File: config.mk
export PLATFORM = ihp-sg13g2
export DESIGN_NAME = vga_timing_gen
export DESIGN_NICKNAME = d
export VERILOG_FILES = /design/src/rtl/vga_timing_pkg.sv /design/src/rtl/sync_delay_line.sv /design/src/rtl/vga_timing_gen.sv
export SDC_FILE = /design/constraint.sdc
export NUM_CORES = 1
export LEC_CHECK = 0
export BUFFER_PORTS_ARGS = -buffer_cell sg13g2_buf_2
export CAP_MARGIN = 10
export CORE_AREA = 18 18 84 87
export DETAILED_ROUTE_END_ITERATION = 16
export DIE_AREA = 0 0 102 105
export PLACE_DENSITY = 0.79
export SLEW_MARGIN = 30
export SYNTH_ARGS = -nofsm -noshare
export SYNTH_HDL_FRONTEND = slang
export SYNTH_HIERARCHICAL = 1
export SYNTH_SLANG_ARGS = --single-unit
export TNS_END_PERCENT = 10
File: constraint.sdc
create_clock -name pixel_clk -period 1.32 [get_ports pixel_clk]
set_input_delay 0.396 -clock pixel_clk [delete_from_list [all_inputs] [get_ports pixel_clk]]
set_output_delay 0.396 -clock pixel_clk [all_outputs]
set_load 0.005 [all_outputs]
File: src/rtl/vga_timing_pkg.sv
// rtl/vga_timing_pkg.sv - 640x480@60 default timing constants, total helper and sync bus type
package vga_timing_pkg;

  localparam int H_ACTIVE_640 = 640;
  localparam int H_FP_640     = 16;
  localparam int H_SYNC_640   = 96;
  localparam int H_BP_640     = 48;
  localparam int V_ACTIVE_480 = 480;
  localparam int V_FP_480     = 10;
  localparam int V_SYNC_480   = 2;
  localparam int V_BP_480     = 33;

  function automatic int timing_total(input int active, input int fp, input int sync, input int bp);
    return active + fp + sync + bp;
  endfunction

  typedef struct packed {
    logic hs;
    logic vs;
    logic act;
  } sync_bus_t;

endpackage

File: src/rtl/sync_delay_line.sv
// rtl/sync_delay_line.sv - DEPTH-stage register pipe for the sync bus, reset loads RST_VAL
module sync_delay_line
  import vga_timing_pkg::*;
#(
  parameter int        DEPTH   = 1,
  parameter sync_bus_t RST_VAL = '0
) (
  input  logic      clk,
  input  logic      resetn,
  input  sync_bus_t d,
  output sync_bus_t q
);

  sync_bus_t stages [DEPTH];

  always_ff @(posedge clk) begin
    if (!resetn) begin
      for (int i = 0; i < DEPTH; i++) stages[i] <= RST_VAL;
    end else begin
      stages[0] <= d;
      for (int i = 1; i < DEPTH; i++) stages[i] <= stages[i-1];
    end
  end

  assign q = stages[DEPTH-1];

endmodule

File: src/rtl/vga_timing_gen.sv
// rtl/vga_timing_gen.sv - parametrised VGA timing generator with delayed syncs and strobes
// VGA_FRAME_CNT_EN adds the 8-bit frame_cnt output.
module vga_timing_gen
  import vga_timing_pkg::*;
#(
  parameter int H_ACTIVE = H_ACTIVE_640,
  parameter int H_FP     = H_FP_640,
  parameter int H_SYNC   = H_SYNC_640,
  parameter int H_BP     = H_BP_640,
  parameter int V_ACTIVE = V_ACTIVE_480,
  parameter int V_FP     = V_FP_480,
  parameter int V_SYNC   = V_SYNC_480,
  parameter int V_BP     = V_BP_480,
  parameter bit HS_POL   = 1'b0,
  parameter bit VS_POL   = 1'b0,
  parameter int PIPE_DLY = 0,
  parameter int CW       = 10
) (
  input  logic          pixel_clk,
  input  logic          reset_rtl_0,
  output logic          hs,
  output logic          vs,
  output logic          active_nblank,
  output logic [CW-1:0] drawX,
  output logic [CW-1:0] drawY,
  output logic          line_start,
  output logic          frame_start,
  output logic          vblank_tick
`ifdef VGA_FRAME_CNT_EN
  ,
  output logic [7:0]    frame_cnt
`endif
);

  localparam int H_TOTAL = timing_total(H_ACTIVE, H_FP, H_SYNC, H_BP);
  localparam int V_TOTAL = timing_total(V_ACTIVE, V_FP, V_SYNC, V_BP);

  localparam logic [CW-1:0] H_LAST     = CW'(H_TOTAL - 1);
  localparam logic [CW-1:0] V_LAST     = CW'(V_TOTAL - 1);
  localparam logic [CW-1:0] H_ACT_LAST = CW'(H_ACTIVE - 1);
  localparam logic [CW-1:0] V_ACT_LAST = CW'(V_ACTIVE - 1);
  localparam logic [CW-1:0] HS_FIRST   = CW'(H_ACTIVE + H_FP);
  localparam logic [CW-1:0] HS_LAST    = CW'(H_ACTIVE + H_FP + H_SYNC - 1);
  localparam logic [CW-1:0] VS_FIRST   = CW'(V_ACTIVE + V_FP);
  localparam logic [CW-1:0] VS_LAST    = CW'(V_ACTIVE + V_FP + V_SYNC - 1);
  localparam logic [CW-1:0] VBLANK_Y   = CW'(V_ACTIVE);

  localparam sync_bus_t SYNC_IDLE = '{hs: !HS_POL, vs: !VS_POL, act: 1'b0};

  if ((H_TOTAL - 1 > (1 << CW) - 1) || (V_TOTAL - 1 > (1 << CW) - 1)) begin : g_bad_cw
    $error("vga_timing_gen: H_TOTAL-1 or V_TOTAL-1 does not fit in CW bits");
  end
  if ((PIPE_DLY < 0) || (PIPE_DLY > 7)) begin : g_bad_dly
    $error("vga_timing_gen: PIPE_DLY must be 0..7");
  end

  always_ff @(posedge pixel_clk) begin
    if (!reset_rtl_0) begin
      drawX <= '0;
      drawY <= '0;
    end else if (drawX == H_LAST) begin
      drawX <= '0;
      drawY <= (drawY == V_LAST) ? '0 : drawY + 1'b1;
    end else begin
      drawX <= drawX + 1'b1;
    end
  end

  // Strobes are held low during reset so game logic never sees a spurious update.
  assign line_start  = reset_rtl_0 && (drawX == '0);
  assign frame_start = line_start && (drawY == '0);
  assign vblank_tick = line_start && (drawY == VBLANK_Y);

  logic      hs_raw, vs_raw, act_raw;
  sync_bus_t raw, dly;

  assign hs_raw  = ((drawX >= HS_FIRST) && (drawX <= HS_LAST)) ? HS_POL : !HS_POL;
  assign vs_raw  = ((drawY >= VS_FIRST) && (drawY <= VS_LAST)) ? VS_POL : !VS_POL;
  assign act_raw = (drawX <= H_ACT_LAST) && (drawY <= V_ACT_LAST);
  assign raw     = '{hs: hs_raw, vs: vs_raw, act: act_raw};

  sync_delay_line #(
    .DEPTH   (PIPE_DLY + 1),
    .RST_VAL (SYNC_IDLE)
  ) u_sync_dly (
    .clk    (pixel_clk),
    .resetn (reset_rtl_0),
    .d      (raw),
    .q      (dly)
  );

  assign hs            = dly.hs;
  assign vs            = dly.vs;
  assign active_nblank = dly.act;

`ifdef VGA_FRAME_CNT_EN
  // The frame_start right after reset opens the first frame; only later ones close a frame.
  logic frame_open;

  always_ff @(posedge pixel_clk) begin
    if (!reset_rtl_0) begin
      frame_cnt  <= '0;
      frame_open <= 1'b0;
    end else begin
      frame_open <= 1'b1;
      if (frame_start && frame_open) frame_cnt <= frame_cnt + 8'd1;
    end
  end
`endif

endmodule

==> results of run 1 <==
==> cells in the final DEF, fill, tap and decap left out <==
cell type	n
nand3_1	10
tiehi	23
nand4_1	7
o21ai_1	7
nor3_1	5
a21oi_1	7
nor2b_1	1
xnor2_1	3
nand2_2	1
and2_1	5
mux2_1	3
nor3_2	1
xor2_1	6
inv_1	10
a22oi_1	1
nor4_1	2
nand2_1	4
or4_1	5
nor4_2	4
nor2_1	19
or2_1	4
nand2b_1	3
buf_2	33
and4_1	3
buf_4	1
nand3b_1	3
dfrbpq_1	23
buf_1	18
==> registers in the layout, indices dropped and copies added (netlist names) <==
name and count:
drawY 10, drawX 10, u_sync_dly/stages 3
==> through the flow <==
stage / setup TNS (ns) / std cells
floorplan: 0 / 162
global placement: -0.322 / 205
detailed placement: -0.502 / 205
CTS: -0.296 / 212
global route: -0.582 / 212
finish: -0.243 / 212
==> what timing repair did <==
item,CTS,global route
setup endpoints to repair,3,11
endpoints found under the hold margin,0,0
pin swaps,2,7
setup buffers,1,0
gates cloned,0,0
resized for setup,3,1
==> per-layer routing <==
layer   vias to the layer above  GRT usage  part of all wire
Metal1                      633          -                 -
Metal2                      514      0.185              0.59
Metal3                       29     0.0885              0.38
Metal4                        0          0             0.032
Metal5                        -          0                 0
==> power breakdown <==
part	total (W)	switching (W)	internal, W
registers	0.000945	0.00000736	0.000938
clock network	0.000220	0.000142	0.0000780
logic	0.0000670	0.0000389	0.0000281
total	0.00123	0.000188	0.00104
==> worst min path at each step <==
stage	endpoint	slack (ns)	cells past startpoint
after global routing	drawY[5]	0.41	2
final	drawY[5]	0.37	2
after floorplan	drawX[0]	0.32	1
after global placement	drawY[5]	0.35	2
after CTS	drawY[5]	0.38	2
after detailed placement	drawY[5]	0.36	2
==> final cells by class <==
cell class              instances  area (µm²)
fillers                       240        1570
flip-flops and latches         23        1130
multi-input cells             104        1110
repair buffers                 47         399
tie cells                      23         167
inverters                       9        49.0
clock buffers                   5        45.4
clock inverters                 1        5.44
==> cell families (layout without fill, tap and decap cells) <==
family          Yosys count  after routing  synth area share
flops                    23             23             0.491
mux                       3              3            0.0237
other cells               2             23           0.00632
buf+inv                  12             62            0.0316
compound gates           15             15            0.0601
simple gates             77             77             0.330
xor+xnor                  9              9            0.0569
==> worst register-to-register path, stage delays in order (launching register included) <==
cell	delay, ns
dfrbpq_1	0.21
buf_1	0.14
nand3b_1	0.21
nor4_2	0.29
nand4_1	0.17
a21oi_1	0.09
==> impl_results.md, run 1 <==
* Status: finished, violations left
* Violated checks: setup timing
* IO Count at 28
* Syn avg cell area at 16.3 µm²
* Root Driver: buf_2
* Hold buffers post-CTS at 0
* Die area at 10700 µm²
* Register area share after synthesis at 0.491
* Tot Pwr at 0.00123 W
* CTS buffer count at 5
* Synth Cell Area at 2300 µm²
* Global-route wire length before repair at 7410 µm
* Max-fanout violation count at 0
* Total stage count of the critical path at 6
* Finished Cell Area at 2900 µm²
* CTS clk-pin slew, worst paths at 0.06 ns
* Final hold violations at 0
* Total number of vias at 1176
* HP Start: drawY[5]
* Relative slew slack at 0.888
* Initial drt markers at 61
* Hold Path Class: reg2reg
* Crit path launch type: flop
* TritonCTS Sinks at 23
* Core area at 4470 µm²
* Clock skew at 0.00649 ns
* Final worst setup slack at -0.108 ns
* WL Metal2 at 2650 µm
* Dpl cell area at 2810 µm²
* Vias in the first global route at 1193
* Final wirelength at 4490 µm
* Max IR drop VDD at 0.00323 V
* Final Cycle Share at 1.08
* Reg2Reg Setup Slack at 0.09 ns
* Crit path to: vblank_tick
* Nets at 215
* Terminus of the critical flop-to-flop path: drawY[2]
* Maximum fanout along the worst path at 3
* Initial antenna violation count at 0
* Synth unique cells at 26
* H-tree Lvls at 2
* Post-Syn Instances at 141
* Later-pin clock latency in the skew report at 0.20 ns
* Total grt overflow at 0
* Crit Path Category: reg2out
* Chip Height at 105 µm
* Worst hold slack at 0.374 ns
* CTS tree: built
* # setup viols final at 3
* CP required at 0.92 ns
* Final Critical Period at 1.43 ns
* Antenna-violating nets left at 0
* Worst path bufs/invs at 2
* Avg Vias per Cell at 5.55
* Count leader, synth: dfrbpq_1
* Rows at 18
* Primary FF master, synth: dfrbpq_1
* RSZ-0062 raised after global routing: yes
* Reg2reg path depth at 5
* Max-Cap Viols at 0
* Drt pass-1 iters at 4
* Metal3 WL at 1710 µm
* Drc violations at 0
* Setup crit end kind: output pin
* Routability congestion estimate at 0.490
* PwrDens at 424 nW/µm²
* CP Launch Point: drawX[5]
* Number of synthesized register bits at 23
* Slowest CP cell: dfrbpq_1
* Starting Density at 0.513
* Reg-to-Reg Start: drawX[8]
* Dpl hpwl at 3580 µm
* Yosys warns at 4
* Worst-Margin Slew at 0.280 ns
* PortBufs at 27
* Area grow syn2layout at 26.5%
* CP cell instances: or2_1, nor3_2, nand3_1, buf_4, nor4_2, buf_2
* Tapcells at 0
* Max stage delay on crit path at 0.19 ns
* Wirelength per Cell at 21.2 µm
* Yosys top cell by area: dfrbpq_1
* Final Max Tran Viols at 0
* Most instantiated cells after synthesis: dfrbpq_1, nor2_1, nand3_1
* Maximum number of pins on one net before global-route repair at 9
* Fmax at 700 MHz
* Synth top area share at 0.491
* Total Routing Usage GR at 0.0645
* Final core utilization at 0.649
* LEAKAGE at 110 nW
* Clock buffer depth at 2
* Area contributors post-synth: dfrbpq_1, nor2_1, nand3_1, xor2_1, nand4_1
* Pre-CTS WS at -0.231 ns
* Metal4 WL at 142 µm
* Arr. time, crit path at 1.03 ns
* Fraction of layout cells with a size suffix above 1 at 0.189
* Die Width at 102 µm
* CP delay by family, top: simple AND/OR/NAND/NOR gates
* ANT cells at 0
(Power assumes the default switching activity.)
==> run 2: changes to the inputs <==
SLEW_MARGIN = 25   (was 30)
TNS_END_PERCENT = not set   (was 10)
==> run 2 against run 1 <==
  * The flow still finishes with violations (setup timing)
  * Routed wire length up 0.69%
  * Global-route usage stayed put
  * Critical path depth is the same
  * Die area stayed put
  * Critical endpoint unchanged
  * Largest cell class unchanged
  * Highest routed layer is now Metal5
==> impl_results.md, run 2 (same netlist as run 1, synthesis figures left out) <==
* Status: finished, violations left
* Violated checks: setup timing
* Total Routing Usage GR at 0.0645
* Core area at 4470 µm²
* Worst-Margin Slew at 0.220 ns
* Hold buffers post-CTS at 0
* Final wirelength at 4530 µm
* Initial drt markers at 49
* Final Critical Period at 1.43 ns
* Finished Cell Area at 2920 µm²
* Routability congestion estimate at 0.490
* Switching portion of total power at 0.153
* Sequential Power Share at 0.767
* Antenna-violating nets left at 0
* CTS buffer count at 5
* Starting Density at 0.513
* Avg Vias per Cell at 5.59
* Worst hold slack at 0.376 ns
* TritonCTS Sinks at 23
* Die Width at 102 µm
* Nets at 217
* CP required at 0.92 ns
* CTS tree: built
* H-tree Lvls at 2
* Placed insts at 205
* Tapcells at 0
* Final worst setup slack at -0.112 ns
* Final Max Tran Viols at 0
* Clock skew at 0.00638 ns
* Later-pin clock latency in the skew report at 0.20 ns
* Clock buffer depth at 2
* Rows at 18
* Maximum fanout along the worst path at 3
* Drt pass-1 iters at 4
* Max IR drop VDD at 0.00322 V
* Chip Height at 105 µm
* Max-fanout violation count at 0
* Top Registers: drawX: 10 flops, drawY: 10 flops, u_sync_dly/stages: 3 flops
* # setup viols final at 3
* Crit Path Category: reg2out
* CTS clk-pin slew, worst paths at 0.06 ns
* Fraction of layout cells with a size suffix above 1 at 0.192
* Wirelength per Cell at 21.1 µm
* Global-route wire length before repair at 7410 µm
* Total number of vias at 1196
* Fillers at 240
* Dpl hpwl at 3580 µm
* LEAKAGE at 109 nW
* RSZ-0062 raised after global routing: yes
* PwrDens at 422 nW/µm²
* ANT cells at 0
* Pre-CTS WS at -0.231 ns
* Relative slew slack at 0.912
* PortBufs at 27
* Root Driver: buf_2
* Setup crit end kind: output pin
* Vias in the first global route at 1193
* Total grt overflow at 0
* Maximum number of pins on one net before global-route repair at 9
* Arr. time, crit path at 1.04 ns
* Drc violations at 0
* Fmax at 699 MHz
* Final hold violations at 0
* Max-Cap Viols at 0
* Initial antenna violation count at 0
* Final Cycle Share at 1.08
* Most common cell after layout, fill and taps aside: buf_2
* NetSw at 0.000189 W
* Crit path launch type: flop
* Setup TNS at -0.253 ns
* Combinational share of power at 0.055
* Hold Path Class: reg2reg
* Clock power frac at 0.178
* Die area at 10700 µm²
* IO Count at 28
* Most frequent cells in the layout: buf_2, dfrbpq_1, tiehi
* Area grow syn2layout at 27.2%
* Internal power at 0.00104 W
* Final cell count without fillers at 214
* Dpl cell area at 2810 µm²
## run 2: final timing paths
path             from     endpoint  slack (ns)  depth (start not counted)
max          drawX[5]  vblank_tick       -0.11                          6
min          drawY[5]     drawY[5]        0.38                          2
max reg2reg  drawX[4]     drawY[6]        0.10                          5
min reg2reg  drawY[5]     drawY[5]        0.38                          2
## run 2: metrics by stage
step	total power, W	util
after detailed placement	0.00102	0.627
final	0.00123	0.652
after global placement	0.00102	0.627
after global routing	0.00128	0.652
after floorplan	0.000993	-
after CTS	0.00124	0.648
## run 2: routing by layer
metal   vias up  routed length (µm)  share of wire  GRT usage
Metal1      635                   -              -          -
Metal2      527                2680           0.59      0.185
Metal3       32                1710           0.38     0.0885
Metal4        2                 113          0.025          0
Metal5        -                  17         0.0038          0
## run 2: critical path, cell delays in order (launching register included)
cell      delay (ns)
dfrbpq_1        0.19
or2_1           0.12
nor3_2          0.11
nand3_1         0.09
buf_4           0.10
nor4_2          0.10
buf_2           0.11
## run 2: repair_timing
action | CTS | global route
gates resized for setup | 3 | 1
setup buffers | 1 | 2
pin swaps | 2 | 4
setup endpoints to repair | 3 | 11
## run 2: layout make-up
type / instances / area, µm² / share of cell area
repair buffers: 49 / 415 / 0.142
inverters: 9 / 49.0 / 0.0168
tie cells: 23 / 167 / 0.0572
clock buffers: 5 / 45.4 / 0.0155
multi-input cells: 104 / 1110 / 0.380
flip-flops and latches: 23 / 1130 / 0.386
clock inverters: 1 / 5.44 / 0.00186
## run 2: power groups by stage
stage | Combinational (W) | Clock, W | Sequential [W]
floorplan | 0.0000283 | 0 | 0.000965
global placement | 0.0000596 | 0 | 0.000962
detailed placement | 0.0000617 | 0 | 0.000963
CTS | 0.0000670 | 0.000230 | 0.000944
global route | 0.0000774 | 0.000257 | 0.000943
finish | 0.0000674 | 0.000220 | 0.000945
==> run 3: changes to the inputs <==
CTS_BUF_LIST = sg13g2_buf_8   (was not set)
==> run 3 against run 2 <==
  * The run still ends with setup timing unresolved
  * Sequential power grew 1%
  * First-iteration DRC count is 140% higher
  * Critical endpoint is now frame_start
  * Critical path type is now in2out
  * Via count grew 1.3%
==> impl_results.md, run 3 (same netlist as run 1, synthesis figures left out) <==
* Status: finished, violations left
* Violated checks: setup timing
* IO Count at 28
* Fraction of layout cells with a size suffix above 1 at 0.200
* Final hold violations at 0
* Vias in the first global route at 1203
* Rows at 18
* Initial drt markers at 118
* Max IR drop VDD at 0.00456 V
* Die area at 10700 µm²
* Crit path launch type: input port
* Top Registers: drawX: 10 flops, drawY: 10 flops, u_sync_dly/stages: 3 flops
* Finished Cell Area at 3050 µm²
* Total number of vias at 1212
* Most frequent cells in the layout: buf_2, dfrbpq_1, tiehi
* Total grt overflow at 0
* Final core utilization at 0.682
* Die Width at 102 µm
* TritonCTS Sinks at 23
* ANT cells at 0
* Clock skew at 0.00109 ns
* CP required at 0.92 ns
* Tot Pwr at 0.00148 W
* Drt pass-1 iters at 4
* Worst-Margin Slew at 0.215 ns
* LEAKAGE at 104 nW
* Clock buffer depth at 2
* Maximum number of pins on one net before global-route repair at 9
* Hold buffers post-CTS at 0
* Max stage delay on crit path at 0.12 ns
* Area grow syn2layout at 33.0%
* Maximum fanout along the worst path at 3
* Dpl cell area at 2810 µm²
* Metal3 WL at 1770 µm
* Final Max Tran Viols at 0
* Metal4 WL at 206 µm
* PwrDens at 485 nW/µm²
* Tapcells at 0
* Max-fanout violation count at 0
* Total Routing Usage GR at 0.0668
* Fmax at 704 MHz
* Hold Path Class: reg2reg
* Final worst setup slack at -0.101 ns
* Crit Path Category: in2out
* CTS buffer count at 5
* Worst hold slack at 0.365 ns
* Initial antenna violation count at 0
* Core area at 4470 µm²
* WL Metal2 at 2720 µm
* Most common cell after layout, fill and taps aside: buf_2
* Setup TNS at -0.257 ns
* Drc violations at 0
* Fillers at 233
* Wirelength per Cell at 21.9 µm
* Final Critical Period at 1.42 ns
* Most used cell, CP: nor4_2
* Root Driver: buf_8
* Slowest CP cell: nor4_2
* CTS tree: built
* CTS clk-pin slew, worst paths at 0.03 ns
* H-tree Lvls at 2
* Avg Vias per Cell at 5.64
* Final Cycle Share at 1.08
* # setup viols final at 3
* Final wirelength at 4710 µm
* Starting Density at 0.513
* Dpl hpwl at 3580 µm
* Global-route wire length before repair at 7680 µm
* Chip Height at 105 µm
* Arr. time, crit path at 1.02 ns
* PortBufs at 27
* RSZ-0062 raised after global routing: yes
* Max-Cap Viols at 0
* Later-pin clock latency in the skew report at 0.14 ns
* Nets at 218
* Setup crit end kind: output pin
* CP cell instances: buf_16, inv_8, nor4_2, nand3_1, buf_4, nor4_2, buf_2
* Antenna-violating nets left at 0
* Routability congestion estimate at 0.490
* Relative slew slack at 0.914
[run 3: worst paths after layout]
| check | from | to | slack (ns) | depth (start not counted) |
|---|---|---|---|---|
| setup / recovery | reset_rtl_0 | frame_start | -0.10 | 7 |
| setup reg to reg | drawX[4] | drawY[6] | 0.08 | 5 |
| hold / removal | drawY[5] | drawY[5] | 0.36 | 2 |
| hold reg to reg | drawY[5] | drawY[5] | 0.36 | 2 |
[run 3: repair_timing]
item,in CTS,in global routing
hold endpoints to repair,0,0
pin swaps,4,4
setup buffers,2,2
resized for setup,8,2
endpoints found under the setup margin,3,11
[run 3: where the power goes]
part           total [W]  internal (W)  switching [W]
logic          0.0000780     0.0000352      0.0000427
clock network   0.000448      0.000281       0.000167
registers       0.000955      0.000948     0.00000760
[run 3: area by class of cell]
| class | count | area [µm²] | area share |
|---|---|---|---|
| Clock buffer | 5 | 118 | 0.0386 |
| Clock inverter | 1 | 5.44 | 0.00178 |
| Inverter | 9 | 63.5 | 0.0208 |
| Multi-Input combinational cell | 104 | 1110 | 0.365 |
| Sequential cell | 23 | 1130 | 0.369 |
| Tie cell | 23 | 167 | 0.0547 |
| Timing Repair Buffer | 50 | 459 | 0.150 |
[run 3: through the flow]
| step | std cells | setup WS [ns] |
|---|---|---|
| finish | 215 | -0.101 |
| global route | 215 | -0.138 |
| CTS | 213 | -0.0756 |
| detailed placement | 205 | -0.231 |
| global placement | 205 | -0.136 |
| floorplan | 162 | 0.0773 |
[run 3: routing by layer]
layer   vias to the layer above  GRT usage  part of all wire
Metal5                        -          0            0.0021
Metal3                       38     0.0878              0.38
Metal2                      536      0.197              0.58
Metal1                      636          -                 -
Metal4                        2          0             0.044
[run 3: critical path: cells and delay by family]
kind / cells / cell delay [ns]
buffers and inverters: 4 / 0.29
and+or+nand+nor: 3 / 0.34
